==> src/rtl/alu_cmd_sequencer.sv <==
// Single-outstanding command sequencer in front of ALU_TOP.
// Define ALU_SEQ_TIMEOUT_EN to abort WAIT after TIMEOUT_CYCLES cycles.
module alu_cmd_sequencer #(
  parameter int WIDTH          = 16,
  parameter int TIMEOUT_CYCLES = 8
) (
  input  logic             clk,
  input  logic             RST,
  input  logic             cmd_valid,
  output logic             cmd_ready,
  input  logic [3:0]       cmd_fun,
  input  logic [WIDTH-1:0] cmd_a,
  input  logic [WIDTH-1:0] cmd_b,
  output logic [WIDTH-1:0] alu_a,
  output logic [WIDTH-1:0] alu_b,
  output logic [3:0]       alu_fun,
  output logic             alu_enable,
  input  logic [WIDTH-1:0] alu_out,
  input  logic             alu_out_valid,
  output logic             rsp_valid,
  input  logic             rsp_ready,
  output logic [WIDTH-1:0] rsp_data,
  output logic [3:0]       rsp_fun,
  output logic             rsp_error,
  output logic             busy,
  output logic [7:0]       done_count
);

  typedef enum logic [1:0] {
    S_IDLE,
    S_ISSUE,
    S_WAIT,
    S_RESP
  } state_t;

  state_t           r_state;
  logic [WIDTH-1:0] r_alu_a;
  logic [WIDTH-1:0] r_alu_b;
  logic [3:0]       r_alu_fun;
  logic [WIDTH-1:0] r_rsp_data;
  logic [3:0]       r_rsp_fun;
  logic [7:0]       r_done_count;

  if (TIMEOUT_CYCLES < 1) begin : g_bad_timeout
    $error("TIMEOUT_CYCLES must be at least 1");
  end

`ifdef ALU_SEQ_TIMEOUT_EN
  localparam int CW = $clog2(TIMEOUT_CYCLES + 1);

  logic [CW-1:0] r_wcnt;
  logic          r_rsp_error;
  logic          w_expire;

  // Last WAIT cycle: this one completes TIMEOUT_CYCLES waits.
  assign w_expire = (r_wcnt == CW'(TIMEOUT_CYCLES - 1));
`endif

  always_ff @(posedge clk or negedge RST) begin
    if (!RST) begin
      r_state      <= S_IDLE;
      r_alu_a      <= '0;
      r_alu_b      <= '0;
      r_alu_fun    <= '0;
      r_rsp_data   <= '0;
      r_rsp_fun    <= '0;
      r_done_count <= '0;
`ifdef ALU_SEQ_TIMEOUT_EN
      r_wcnt       <= '0;
      r_rsp_error  <= 1'b0;
`endif
    end else begin
      unique case (r_state)
        S_IDLE: begin
          if (cmd_valid) begin
            r_alu_a   <= cmd_a;
            r_alu_b   <= cmd_b;
            r_alu_fun <= cmd_fun;
            r_state   <= S_ISSUE;
          end
        end
        S_ISSUE: begin
          r_state <= S_WAIT;
`ifdef ALU_SEQ_TIMEOUT_EN
          r_wcnt  <= '0;
`endif
        end
        S_WAIT: begin
          // A late result in the expiry cycle still wins.
          if (alu_out_valid) begin
            r_rsp_data  <= alu_out;
            r_rsp_fun   <= r_alu_fun;
            r_state     <= S_RESP;
`ifdef ALU_SEQ_TIMEOUT_EN
            r_rsp_error <= 1'b0;
`endif
          end
`ifdef ALU_SEQ_TIMEOUT_EN
          else if (w_expire) begin
            r_rsp_data  <= '0;
            r_rsp_fun   <= r_alu_fun;
            r_rsp_error <= 1'b1;
            r_state     <= S_RESP;
          end else begin
            r_wcnt <= r_wcnt + 1'b1;
          end
`endif
        end
        S_RESP: begin
          if (rsp_ready) begin
            r_done_count <= r_done_count + 8'd1;
            r_state      <= S_IDLE;
          end
        end
        default: r_state <= S_IDLE;
      endcase
    end
  end

  assign cmd_ready  = (r_state == S_IDLE);
  assign alu_enable = (r_state == S_ISSUE);
  assign rsp_valid  = (r_state == S_RESP);
  assign busy       = (r_state != S_IDLE);
  assign alu_a      = r_alu_a;
  assign alu_b      = r_alu_b;
  assign alu_fun    = r_alu_fun;
  assign rsp_data   = r_rsp_data;
  assign rsp_fun    = r_rsp_fun;
  assign done_count = r_done_count;

`ifdef ALU_SEQ_TIMEOUT_EN
  assign rsp_error = r_rsp_error;
`else
  assign rsp_error = 1'b0;
`endif

endmodule

==> config.mk <==
export PLATFORM = ihp-sg13g2
export DESIGN_NAME = alu_cmd_sequencer
export DESIGN_NICKNAME = d
export VERILOG_FILES = /design/src/rtl/alu_cmd_sequencer.sv
export SDC_FILE = /design/constraint.sdc
export NUM_CORES = 1
export LEC_CHECK = 0
export BUFFER_PORTS_ARGS = -buffer_cell sg13g2_buf_4
export CAP_MARGIN = 10
export CORE_ASPECT_RATIO = 1.5
export CORE_MARGIN = 22
export CORE_UTILIZATION = 40
export DETAILED_ROUTE_END_ITERATION = 6
export HOLD_SLACK_MARGIN = 0.1
export PLACE_DENSITY = 0.73
export RECOVER_POWER = 100
export SKIP_LAST_GASP = 1
export SYNTH_ARGS = -nofsm -noshare
export SYNTH_HDL_FRONTEND = slang
export SYNTH_SLANG_ARGS = --single-unit
==> constraint.sdc <==
create_clock -name clk -period 0.89 [get_ports clk]
set_input_delay 0.0445 -clock clk [delete_from_list [all_inputs] [get_ports clk]]
set_output_delay 0.0445 -clock clk [all_outputs]
set_load 0.005 [all_outputs]
# ---- Word-level counts from Yosys, hierarchy flattened
# Cells that the tools add are included.
dict set report totals {
  reg_bits 66
  input_bits 57
  output_inout_bits 69
  word_cells 24
}
dict set report classes {
  addsub 1
  n_eq_ne 6
  muxes 4
  reduce_logical 6
}
# op count
set op_table {}
lappend op_table {{$add A8 B1 Y8 const B} 1}
lappend op_table {{$pmux W2 S4} 1}
lappend op_table {{$mux W2} 3}
lappend op_table {{$reduce_and A2 Y1} 3}
lappend op_table {{$eq A2 B2 Y1 const B} 2}
lappend op_table {{$ne A2 B2 Y1 const B} 2}
lappend op_table {{$reduce_and A3 Y1} 1}
lappend op_table {{$eq A2 B1 Y1 const B} 1}
lappend op_table {{$logic_not A2 Y1} 1}
lappend op_table {{$ne A2 B1 Y1 const B} 1}
lappend op_table {{$reduce_bool A2 Y1} 1}

# ---- Depth between registers and ports, before layout
# Gate-level depths: netlist (run 1).
dict set report depth {
  depth_word 3
  ltp_mapped 5
}

# ---- Worst setup path before layout (run 1)
# Ideal clock, no wire load.
dict set report synth_path {
  path_type {register to register}
  from {register r_state[1]}
  to {register r_rsp_fun[0], in the netlist rsp_fun[0]}
  setup_time_ns 0.122
  t_arrival_ns 0.708
  t_required_ns 0.768
  setup_slack_ns 0.060
  path_stages_with_launch 5
  path_buffers 1
  synth_period_minus_slack_ns 0.830
  cell_sequence {dfrbpq_1 > nand2_1 > nor2_1 > buf_8 > mux2_1}
}
dict set report synth_between {
  elab_chain_cells 2
}
# item line
set synth_lines {}
lappend synth_lines {{from (decl)} 36} ;# state_t r_state;
lappend synth_lines {{from (signal assigned)} 61} ;# r_state <= S_IDLE;
lappend synth_lines {{from (signal assigned)} 79} ;# r_state <= S_ISSUE;
lappend synth_lines {{from (signal assigned)} 83} ;# r_state <= S_WAIT;
lappend synth_lines {{$eq A2 B2 Y1} 73} ;# unique case (r_state)
lappend synth_lines {{$reduce_and A2 Y1 (no source line)} --}
lappend synth_lines {{to (signal assigned)} 92} ;# r_rsp_fun <= r_alu_fun;
lappend synth_lines {{to (decl)} 41} ;# logic [3:0] r_rsp_fun;
# Every way passes these cells.
# A chain may end at the register's enable or synchronous reset.

# ---- Final worst setup path (run 1)
dict set report layout_path {
  from {register r_state[0]}
  to {register r_alu_b[11], in the netlist alu_b[11]}
}
dict set report layout_between {
  elab_chain_cells 2
}
# item line
set layout_lines {}
lappend layout_lines {{$logic_not A2 Y1} 73}
lappend layout_lines {{$reduce_and A2 Y1 (no source line)} --}
lappend layout_lines {{to (signal assigned)} 77} ;# r_alu_b <= cmd_b;
lappend layout_lines {{to (decl)} 38} ;# logic [WIDTH-1:0] r_alu_b;
# Every way passes these cells.

==> results by group, run 1 <==
STA
  – Worst Tran Pin Value: 0.240 ns
  – Setup TNS: 0 ns
  – Tcrit/Tclk final: just under 100%
  – Final Max Tran Viols: 0
  – Final Hold Vio Count: 0
  – Setup violations, final: 0
  – Max-fanout violation count: 1
  – Clock skew: roughly 0.0026 ns
  – Max Freq: 1140 MHz
  – Max-slew headroom: between 90% and 100%
  – Worst setup margin: 0.0107 ns
  – Tmin final: about 0.9 ns
  – RSZ-0062 raised after global routing: true

Die
  – Core Area: 11,800 µm²
  – Die W: between 100 and 150 µm
  – I/O Pins: between 100 and 150
  – Die Span Y: around 180 µm
  – Initial core utilization: approximately two fifths
  – Die area: between 20,000 and 25,000 µm²
  – Tap cell count: 0
  – Row count: 35

Route
  – Via density: between 5 and 6
  – Detailed Routing Iterations Pass 1: 4
  – Residual DRC count: 0
  – Antenna Violating Nets Remaining: 0
  – Drt initial violations: 59
  – Vias: 2,023
  – WL final: around 12 mm
  – Routed WL per cell: around 31 µm

Power and ir drop
  – Combinational share of power: a little under a third
  – Switching share of power: approximately 20%
  – PD cells: between 1500 and 2000 nW/µm²
  – P_sw: between 2000 and 3000 µW
  – Worst VDD drop: 0.0148 V
  – Sequential share of power: roughly half
  – Design Power: roughly 13,000 µW
  – Pint: 10,100 µW
  – Clk pwr share: between 15 and 20%
  – P_leak: between 0.3 and 0.4 µW

Setup path
  – Worst Setup EP: alu_b[11]
  – Critical Path Stages: 5
  – Worst path top cell family by delay: buffers and inverters
  – Critical path's slowest cell: dfrbpq_2
  – Critical Path End Type: flop
  – Reg2Reg Setup Slack: 0.01 ns
  – Arr. time, crit path: between 1 and 1.5 ns
  – Crit-path max FO: 7
  – WP buf/inv: 2
  – Critical path, cell by cell: nor2_2 -> nand2_2 -> buf_4 -> buf_2 -> mux2_2
  – Critical Path Start: r_state[0]
  – CP Data Required Time: between 1 and 1.5 ns
  – Startpoint Class: flop
  – R2r endpoint: alu_b[11]
  – Critical path class: reg -> reg
  – R2r startpoint: r_state[0]
  – R2R cell count: 5
  – CP peak stage delay: 0.21 ns

Synthesis
  – Yosys reg bits: 66
  – Mapped Cells: around 160
  – Mapped Area: about 4800 µm²
  – Synthesized net count: 219
  – Synthesized area per cell: roughly 30 µm²
  – Library cells used by synthesis: 22
  – Post-synthesis sequential area ratio: 67.1%
  – Syn. warnings: 1

Placed design
  – IO buf count: about 120
  – Placed Area: ~6700 µm²
  – DP Worst Slack: -0.00600 ns
  – DP Cell Count: just over 300
  – Final HPWL DP: between 9 and 10 mm
  – GPL Wtd Cong: 0.547

Clocking
  – Clk sink count: 66
  – Clock-pin slew on the worst setup and hold paths: 0.03 ns
  – CTS buffer count: 17
  – Clk buf depth: 2
  – H-tree levels: 4
  – CTS Root Cell: buf_4
  – CTS tree: done
  – Worst-Skew Late Latency: 0.33 ns

Finish
  – Final cell count without fillers: ~400
  – Area Overhead vs Synth: 69.5%
  – Fraction of layout cells with a size suffix above 1: approximately 42%
  – Final Instance Area: 8160 µm²
  – # fillers: 515
  – Register Area: approximately 3200 µm²
  – Most frequent cells in the layout: 127 x buf_4, 64 x dfrbpq_1, 56 x dlygate4sd3_1
  – Diode count: 0
  – Commonest non-fill, non-tap cell in the layout: buf_4
  – Footprint of the multi-input gates: between 1000 and 1500 µm²
  – Layout Nets: 441

GRT
  – Global-route wire length before repair: approximately 18 mm
  – Metal2 GRT Util: around 23%
  – Busiest layer in global routing: Metal2
  – Global route overflow: 0
  – Initial antenna violation count: 0
  – GR Metal4 Demand/Resource: less than 1%
  – Overall Global Routing Usage: around 7.5%
  – GR Layer Usage Metal3: a little under a tenth
  – Vias in the first global route: about 2,300
  – Pin count of the biggest net entering global routing: 17

Worst hold path
  – Worst hold stages: 3
  – Worst min-delay path class: in -> reg

Job
  – Max-cap violations: 0

Run status
  – Run status: finished, violations left
  – Failing checks: fanout limit
-- cells by family after synthesis --
group | count (synthesis) | synth area share (%)
other | 1 | 0.151
buffers and inverters | 9 | 4.75
multiplexers | 56 | 21.3
XOR/XNOR | 8 | 2.41
flip-flops | 66 | 67.1
AO/OA/AOI/OAI | 1 | 0.188
AND/OR/NAND/NOR | 21 | 4.07
-- routing by layer --
layer,share of wire [%],up-vias,routed length (µm)
Metal5,0,-,0
Metal3,34,20,4230
Metal1,-,1071,-
Metal2,64,932,7940
Metal4,2.3,0,287
-- final cells by class --
class	instances	area share, %
sequential	66	39.6
inverter	1	0.0889
multi-input combinational	86	16.6
clock inverter	14	0.933
clock buffer	17	4.80
timing repair buffer	211	37.9
tie	1	0.0889
-- flip-flops by register name (all words and copies together) (netlist names) --
register and cells:
alu_a 16, alu_b 16, rsp_data 16, done_count 8, alu_fun 4, rsp_fun 4, r_state 2
-- cell usage after synthesis --
library cell  count  share of area, %
nor2_1            2              0.30
nand2_1           3              0.45
tielo             1              0.15
nand2_2           1              0.23
nor2_2            1              0.23
dfrbpq_1         66                67
and2_1            3              0.56
buf_2             1              0.19
nor2b_1           1              0.19
mux2_2            6               2.5
nand2b_1          3              0.56
inv_1             1              0.11
a21oi_1           1              0.19
and3_1            2              0.53
buf_16            3               2.8
mux2_1           50                19
buf_8             3               1.5
xor2_1            1              0.30
nand3_1           3              0.56
xnor2_1           7               2.1
buf_1             1              0.15
nand4_1           2              0.45
-- metrics by stage --
step / hold WS [ns] / utilization (%)
6_report: 0.283 / 69.1
5_1_grt: 0.252 / 69.1
4_1_cts: 0.267 / 68.6
3_5_place_dp: 0.240 / 56.9
3_3_place_gp: 0.239 / 56.9
2_1_floorplan: 0.142 / -
-- worst min path at each step --
| stage | startpoint | to | slack, ns |
|---|---|---|---|
| floorplan | RST | alu_a[0] | 0.14 |
| global placement | alu_out[9] | rsp_data[9] | 0.24 |
| detailed placement | cmd_a[13] | alu_a[13] | 0.24 |
| CTS | cmd_b[6] | alu_b[6] | 0.27 |
| global route | alu_out[7] | rsp_data[7] | 0.25 |
| finish | cmd_a[6] | alu_a[6] | 0.28 |
-- what timing repair did --
item,CTS,global route
setup buffers,0,4
gates resized for setup,3,5
cloned,0,0
hold buffers,56,0
hold endpoints to repair,83,0
endpoints found under the setup margin,9,36
pin swaps,0,2
-- worst register-to-register path: cells and delay by family, from the launching register on --
family	cells	stage delay [ns]
flops	1	0.21
buf+inv	2	0.23
simple gates	2	0.18
mux	1	0.16
-- power by group through the flow --
| stage | Combinational (µW) | Clock [µW] | Sequential [µW] |
|---|---|---|---|
| 5_1_grt | 4180 | 2420 | 6680 |
| 2_1_floorplan | 1400 | 0 | 6450 |
| 6_report | 3890 | 2260 | 6540 |
| 3_5_place_dp | 3660 | 0 | 6560 |
| 4_1_cts | 3840 | 2280 | 6550 |
| 3_3_place_gp | 3600 | 0 | 6540 |
Note: power is estimated with default switching activity, not from simulation.
==> run 2, diff against run 1 <==
--- a/config.mk
+++ b/config.mk
@@ -5,16 +5,17 @@
 export SDC_FILE = /design/constraint.sdc
 export NUM_CORES = 1
 export LEC_CHECK = 0
-export BUFFER_PORTS_ARGS = -buffer_cell sg13g2_buf_4
 export CAP_MARGIN = 10
 export CORE_ASPECT_RATIO = 1.5
 export CORE_MARGIN = 22
 export CORE_UTILIZATION = 40
 export DETAILED_ROUTE_END_ITERATION = 6
+export DONT_BUFFER_PORTS = 1
 export HOLD_SLACK_MARGIN = 0.1
-export PLACE_DENSITY = 0.73
+export PLACE_DENSITY = 0.6
 export RECOVER_POWER = 100
 export SKIP_LAST_GASP = 1
+export SLEW_MARGIN = 10
 export SYNTH_ARGS = -nofsm -noshare
 export SYNTH_HDL_FRONTEND = slang
 export SYNTH_SLANG_ARGS = --single-unit
==> results by group, run 2 (synthesis gave the netlist of run 1 again) <==
Clocking
  – H-tree levels: 4
  – Worst-Skew Late Latency: ~0.33 ns
  – Clock-pin slew on the worst setup and hold paths: approximately 0.03 ns
  – CTS tree: done
  – CTS Root Cell: buf_4
  – CTS buffer count: 17
  – Clk buf depth: 2
  – Hold buffer count at CTS: 54
  – Clk sink count: 66

Finish
  – # fillers: 574
  – Area Overhead vs Synth: 30.0%
  – Register Area: about 3200 µm²
  – Commonest non-fill, non-tap cell in the layout: dfrbpq_1
  – Fraction of layout cells with a size suffix above 1: approximately 15%
  – Final cell count without fillers: between 200 and 300
  – Most frequent cells in the layout: 64 x dfrbpq_1, 54 x dlygate4sd3_1, 50 x mux2_1
  – Footprint of the multi-input gates: between 1000 and 1500 µm²
  – Layout Nets: 304
  – Diode count: 0

Worst hold path
  – Worst min-delay path class: in -> async

Setup path
  – Critical Path End Type: flop
  – Arr. time, crit path: between 1 and 1.5 ns
  – Cell mode on critical path: buf_8
  – Reg2Reg Setup Slack: roughly 0.027 ns
  – CP Data Required Time: between 1 and 1.5 ns
  – R2r startpoint: r_state[0]
  – Critical path's slowest cell: dfrbpq_2
  – Crit-path max FO: 8
  – Critical path class: reg -> reg
  – WP buf/inv: 3
  – Startpoint Class: flop
  – Worst path top cell family by delay: buffers and inverters
  – R2R cell count: 6
  – R2r endpoint: alu_a[9]
  – CP peak stage delay: about 0.19 ns
  – Critical path, cell by cell: nor2_2 -> nand2_2 -> buf_8 -> buf_16 -> buf_8 -> mux2_1

Die
  – Row count: 35
  – Initial core utilization: 40.8%
  – Die Span Y: 178 µm
  – Core Area: between 10,000 and 15,000 µm²
  – Tap cell count: 0
  – Die area: 23,800 µm²
  – Die W: between 100 and 150 µm
  – I/O Pins: ~130

GRT
  – Global-route wire length before repair: 15.0 mm
  – Pin count of the biggest net entering global routing: between 60 and 70
  – Initial antenna violation count: 0
  – GR Metal4 Demand/Resource: 0%
  – Global route overflow: 0
  – Busiest layer in global routing: Metal2
  – Metal2 GRT Util: between 15 and 20%
  – Vias in the first global route: 1,706
  – Overall Global Routing Usage: around 6.3%
  – GR Layer Usage Metal3: under 10%

Run status
  – Run status: finished, violations left
  – Failing checks: hold timing, fanout limit

Power and ir drop
  – Worst VDD drop: around 0.008 V
  – P_leak: 0.412 µW
  – PD cells: 1750 nW/µm²
  – Design Power: between 10,000 and 15,000 µW

STA
  – Max Freq: around 1200 MHz
  – Clock skew: between 0.007 and 0.008 ns
  – Max-fanout violation count: 1
  – Worst Tran Pin Value: 0.186 ns
  – Tmin final: 0.863 ns
  – WHS: -0.184 ns
  – Max-slew headroom: 92.6%
  – Setup violations, final: 0
  – Final Hold Vio Count: between 70 and 80
  – Tcrit/Tclk final: 96.9%
  – RSZ-0062 raised after global routing: true
  – Final Max Tran Viols: 0

Placed design
  – IO buf count: 0
  – DP Cell Count: 170
  – Final HPWL DP: between 7 and 8 mm
  – GPL Wtd Cong: a little under 0.6

Route
  – Via density: around 6.0
  – WL final: 10.5 mm
  – Vias: about 1,600
  – Antenna Violating Nets Remaining: 0
  – Routed WL per cell: between 40 and 50 µm
  – Detailed Routing Iterations Pass 1: 4
  – Drt initial violations: 39
  – Residual DRC count: 0

Job
  – Max-cap violations: 0
## run 2: cell count changes in the layout (fill, tap and decap cells not counted), moves of 2 or more
cell | previous run | this run
buf_2 | 7 | 0
buf_1 | 15 | 10
buf_8 | 21 | 23
buf_4 | 127 | 3
dlygate4sd3_1 | 56 | 54
## run 2: cell type report
cell class	count	share of cell area [%]
flip-flops and latches	66	51.7
multi-input cells	86	21.6
repair buffers	74	19.1
clock buffers	17	6.26
clock inverters	14	1.22
tie cells	1	0.116
inverters	1	0.0869
## run 2: power breakdown
part | internal, µW | switching, µW | total [µW]
sequential | 5970 | 777 | 6750
clock | 1400 | 840 | 2240
combinational | 1360 | 588 | 1950
total | 8730 | 2200 | 10900
## run 2: repair_timing
item                                   in CTS  in global routing
endpoints found under the hold margin     128                 76
setup endpoints to repair                  12                 39
gates resized for setup                     2                  7
setup buffers                               2                  2
pin swaps                                   2                  3
## run 2: worst max-delay path by stage
stage,from,slack [ns],depth (start not counted),end
floorplan,r_state[1],0.06,4,rsp_fun[0]
global placement,r_state[0],0.01,5,rsp_data[3]
detailed placement,r_state[1],-0.06,4,done_count[6]
CTS,r_state[1],-0.02,4,done_count[6]
global route,r_state[1],-0.02,4,done_count[6]
finish,r_state[0],0.03,6,alu_a[9]
## run 2: metrics by stage
step           area (µm²)  TNS [ns]  util (%)  setup WS, ns
2_1_floorplan        4820         0         -        0.0601
3_3_place_gp         4840         0      40.9       0.00981
3_5_place_dp         4840    -0.185      40.9       -0.0559
4_1_cts              6210   -0.0211      52.5       -0.0188
5_1_grt              6260   -0.0365      53.0       -0.0227
6_report             6260         0      53.0        0.0273
## run 2: routing by layer
metal,wire [µm],vias to the layer above
Metal5,0,-
Metal4,54,0
Metal3,4580,14
Metal2,5850,745
Metal1,-,793
==> run 3, diff against run 2 <==
--- a/config.mk
+++ b/config.mk
@@ -8,13 +8,13 @@
 export CAP_MARGIN = 10
 export CORE_ASPECT_RATIO = 1.5
 export CORE_MARGIN = 22
-export CORE_UTILIZATION = 40
+export CORE_UTILIZATION = 56
+export CTS_BUF_LIST = sg13g2_buf_8
 export DETAILED_ROUTE_END_ITERATION = 6
 export DONT_BUFFER_PORTS = 1
 export HOLD_SLACK_MARGIN = 0.1
-export PLACE_DENSITY = 0.6
+export PLACE_DENSITY = 0.8
 export RECOVER_POWER = 100
-export SKIP_LAST_GASP = 1
 export SLEW_MARGIN = 10
 export SYNTH_ARGS = -nofsm -noshare
 export SYNTH_HDL_FRONTEND = slang
==> results by group, run 3 (synthesis gave the netlist of run 1 again) <==
Clocking
  – Clk sink count: 66
  – CTS buffer count: 17
  – H-tree levels: 4
  – Worst-Skew Late Latency: 0.22 ns
  – CTS Root Cell: buf_8
  – CTS tree: done
  – Clk buf depth: 2
  – Clock-pin slew on the worst setup and hold paths: approximately 0.03 ns
  – Hold buffer count at CTS: 55

Setup path
  – Reg2Reg Setup Slack: ~0.027 ns
  – Critical path, cell by cell: dlygate4sd3_1 -> and3_2 -> nand4_1 -> xnor2_1
  – R2r startpoint: r_state[1]
  – CP peak stage delay: around 0.38 ns
  – R2r endpoint: alu_b[15]
  – Critical path's slowest cell: dlygate4sd3_1
  – R2R cell count: 6
  – Arr. time, crit path: about 0.96 ns
  – Crit-path max FO: 8
  – Critical Path End Type: flop
  – Startpoint Class: primary input
  – Critical path class: in -> reg
  – CP Data Required Time: roughly 1 ns

Finish
  – Footprint of the multi-input gates: ~1300 µm²
  – Most frequent cells in the layout: 64 x dfrbpq_1, 55 x dlygate4sd3_1, 50 x mux2_1
  – Fraction of layout cells with a size suffix above 1: between 10% and 20%
  – Area Overhead vs Synth: 29.9%
  – Register Area: 3240 µm²
  – Final cell count without fillers: around 260
  – Commonest non-fill, non-tap cell in the layout: dfrbpq_1
  – Diode count: 0
  – # fillers: between 200 and 300
  – Core Util, Final: between 70% and 80%
  – Layout Nets: just over 300

STA
  – Max-fanout violation count: 1
  – Final Max Tran Viols: 0
  – Tcrit/Tclk final: 97.0%
  – Tmin final: 0.863 ns
  – Final Hold Vio Count: 66
  – WHS: -0.0787 ns
  – Max Freq: around 1200 MHz
  – Max-slew headroom: ~93%
  – Setup violations, final: 0
  – Clock skew: 0.00730 ns
  – Worst Tran Pin Value: between 0.15 and 0.2 ns
  – Setup TNS: 0 ns
  – Worst setup margin: 0.0271 ns

Placed design
  – DP Worst Slack: 0.00900 ns
  – Final HPWL DP: between 7 and 8 mm
  – GPL Wtd Cong: around 0.60
  – DP Cell Count: approximately 170
  – IO buf count: 0

Route
  – Via density: 6.34
  – Detailed Routing Iterations Pass 1: 4
  – Vias: approximately 1,600
  – Drt initial violations: between 70 and 80
  – Residual DRC count: 0
  – Metal4 routed WL: ~140 µm
  – Antenna Violating Nets Remaining: 0
  – Metal2 wire length: 6.87 mm
  – WL final: about 11 mm
  – Metal3 WL: between 3 and 4 mm
  – Routed WL per cell: around 42 µm

Power and ir drop
  – PD cells: 1750 nW/µm²
  – P_leak: just under 0.2 µW
  – Worst VDD drop: 0.0133 V

Die
  – Initial core utilization: about 58%
  – Die area: around 19,000 µm²
  – Core Area: just over 8000 µm²
  – Die W: 120 µm
  – Row count: 29
  – I/O Pins: 126
  – Tap cell count: 0
  – Die Span Y: between 150 and 200 µm

GRT
  – GR Layer Usage Metal3: between 10% and 20%
  – Metal2 GRT Util: around 24%
  – Initial antenna violation count: 0
  – Busiest layer in global routing: Metal2
  – GR Metal4 Demand/Resource: less than 1%
  – Global route overflow: 0
  – Global-route wire length before repair: between 15 and 20 mm
  – Pin count of the biggest net entering global routing: between 60 and 70
  – Overall Global Routing Usage: between 8 and 9%
  – Vias in the first global route: 1,738

Run status
  – Failing checks: hold timing, fanout limit
  – Run status: finished, violations left

Job
  – Max-cap violations: 0

Worst hold path
  – Worst min-delay path class: in -> async
## run 3: cell types whose count changed in the layout (fill, tap and decap cells not counted), sizes merged
cell / previous run / this run
buf: 37 / 36
dlygate4sd3: 54 / 55
## run 3: worst max path at each step
stage                          to  slack [ns]       start
floorplan              rsp_fun[0]        0.06  r_state[1]
global placement       alu_fun[2]        0.04  r_state[0]
detailed placement     alu_fun[0]       0.009  r_state[0]
CTS                     alu_a[10]       0.001  r_state[0]
global route          rsp_data[9]       -0.02  r_state[1]
finish              done_count[6]        0.03   rsp_ready
## run 3: repair_timing
item,4_1_cts,5_1_grt
endpoints found under the hold margin,121,66
setup buffers,0,1
gates resized for setup,1,6
endpoints found under the setup margin,1,30
pin swaps,1,2
## run 3: through the flow
stage	total power (µW)	instance area [µm²]
6_report	11000	6260
5_1_grt	11400	6260
4_1_cts	11000	6230
3_5_place_dp	8530	4850
3_3_place_gp	8400	4850
2_1_floorplan	7850	4820
## run 3: where the power goes
| part | switching, µW | internal, µW | total, µW |
|---|---|---|---|
| logic | 589 | 1310 | 1900 |
| clock network | 845 | 1430 | 2280 |
| registers | 824 | 5980 | 6800 |
| total | 2260 | 8720 | 11000 |
## run 3: cell type report
cell class / instances / area share, %
inverter: 1 / 0.0870
multi-input combinational: 86 / 21.5
sequential: 66 / 51.7
tie: 1 / 0.116
clock buffer: 17 / 6.41
timing repair buffer: 74 / 18.9
clock inverter: 14 / 1.22
## run 3: per-layer routing
layer	vias to the layer above	share of wire (%)
Metal4	0	1.3
Metal2	818	63
Metal1	796	-
Metal3	29	36
Metal5	-	0
## run 3: worst max-delay path, delay by kind of cell
kind | cells | cell delay [ns]
AND/OR/NAND/NOR | 2 | 0.40
buffers and inverters | 1 | 0.38
XOR/XNOR | 1 | 0.13
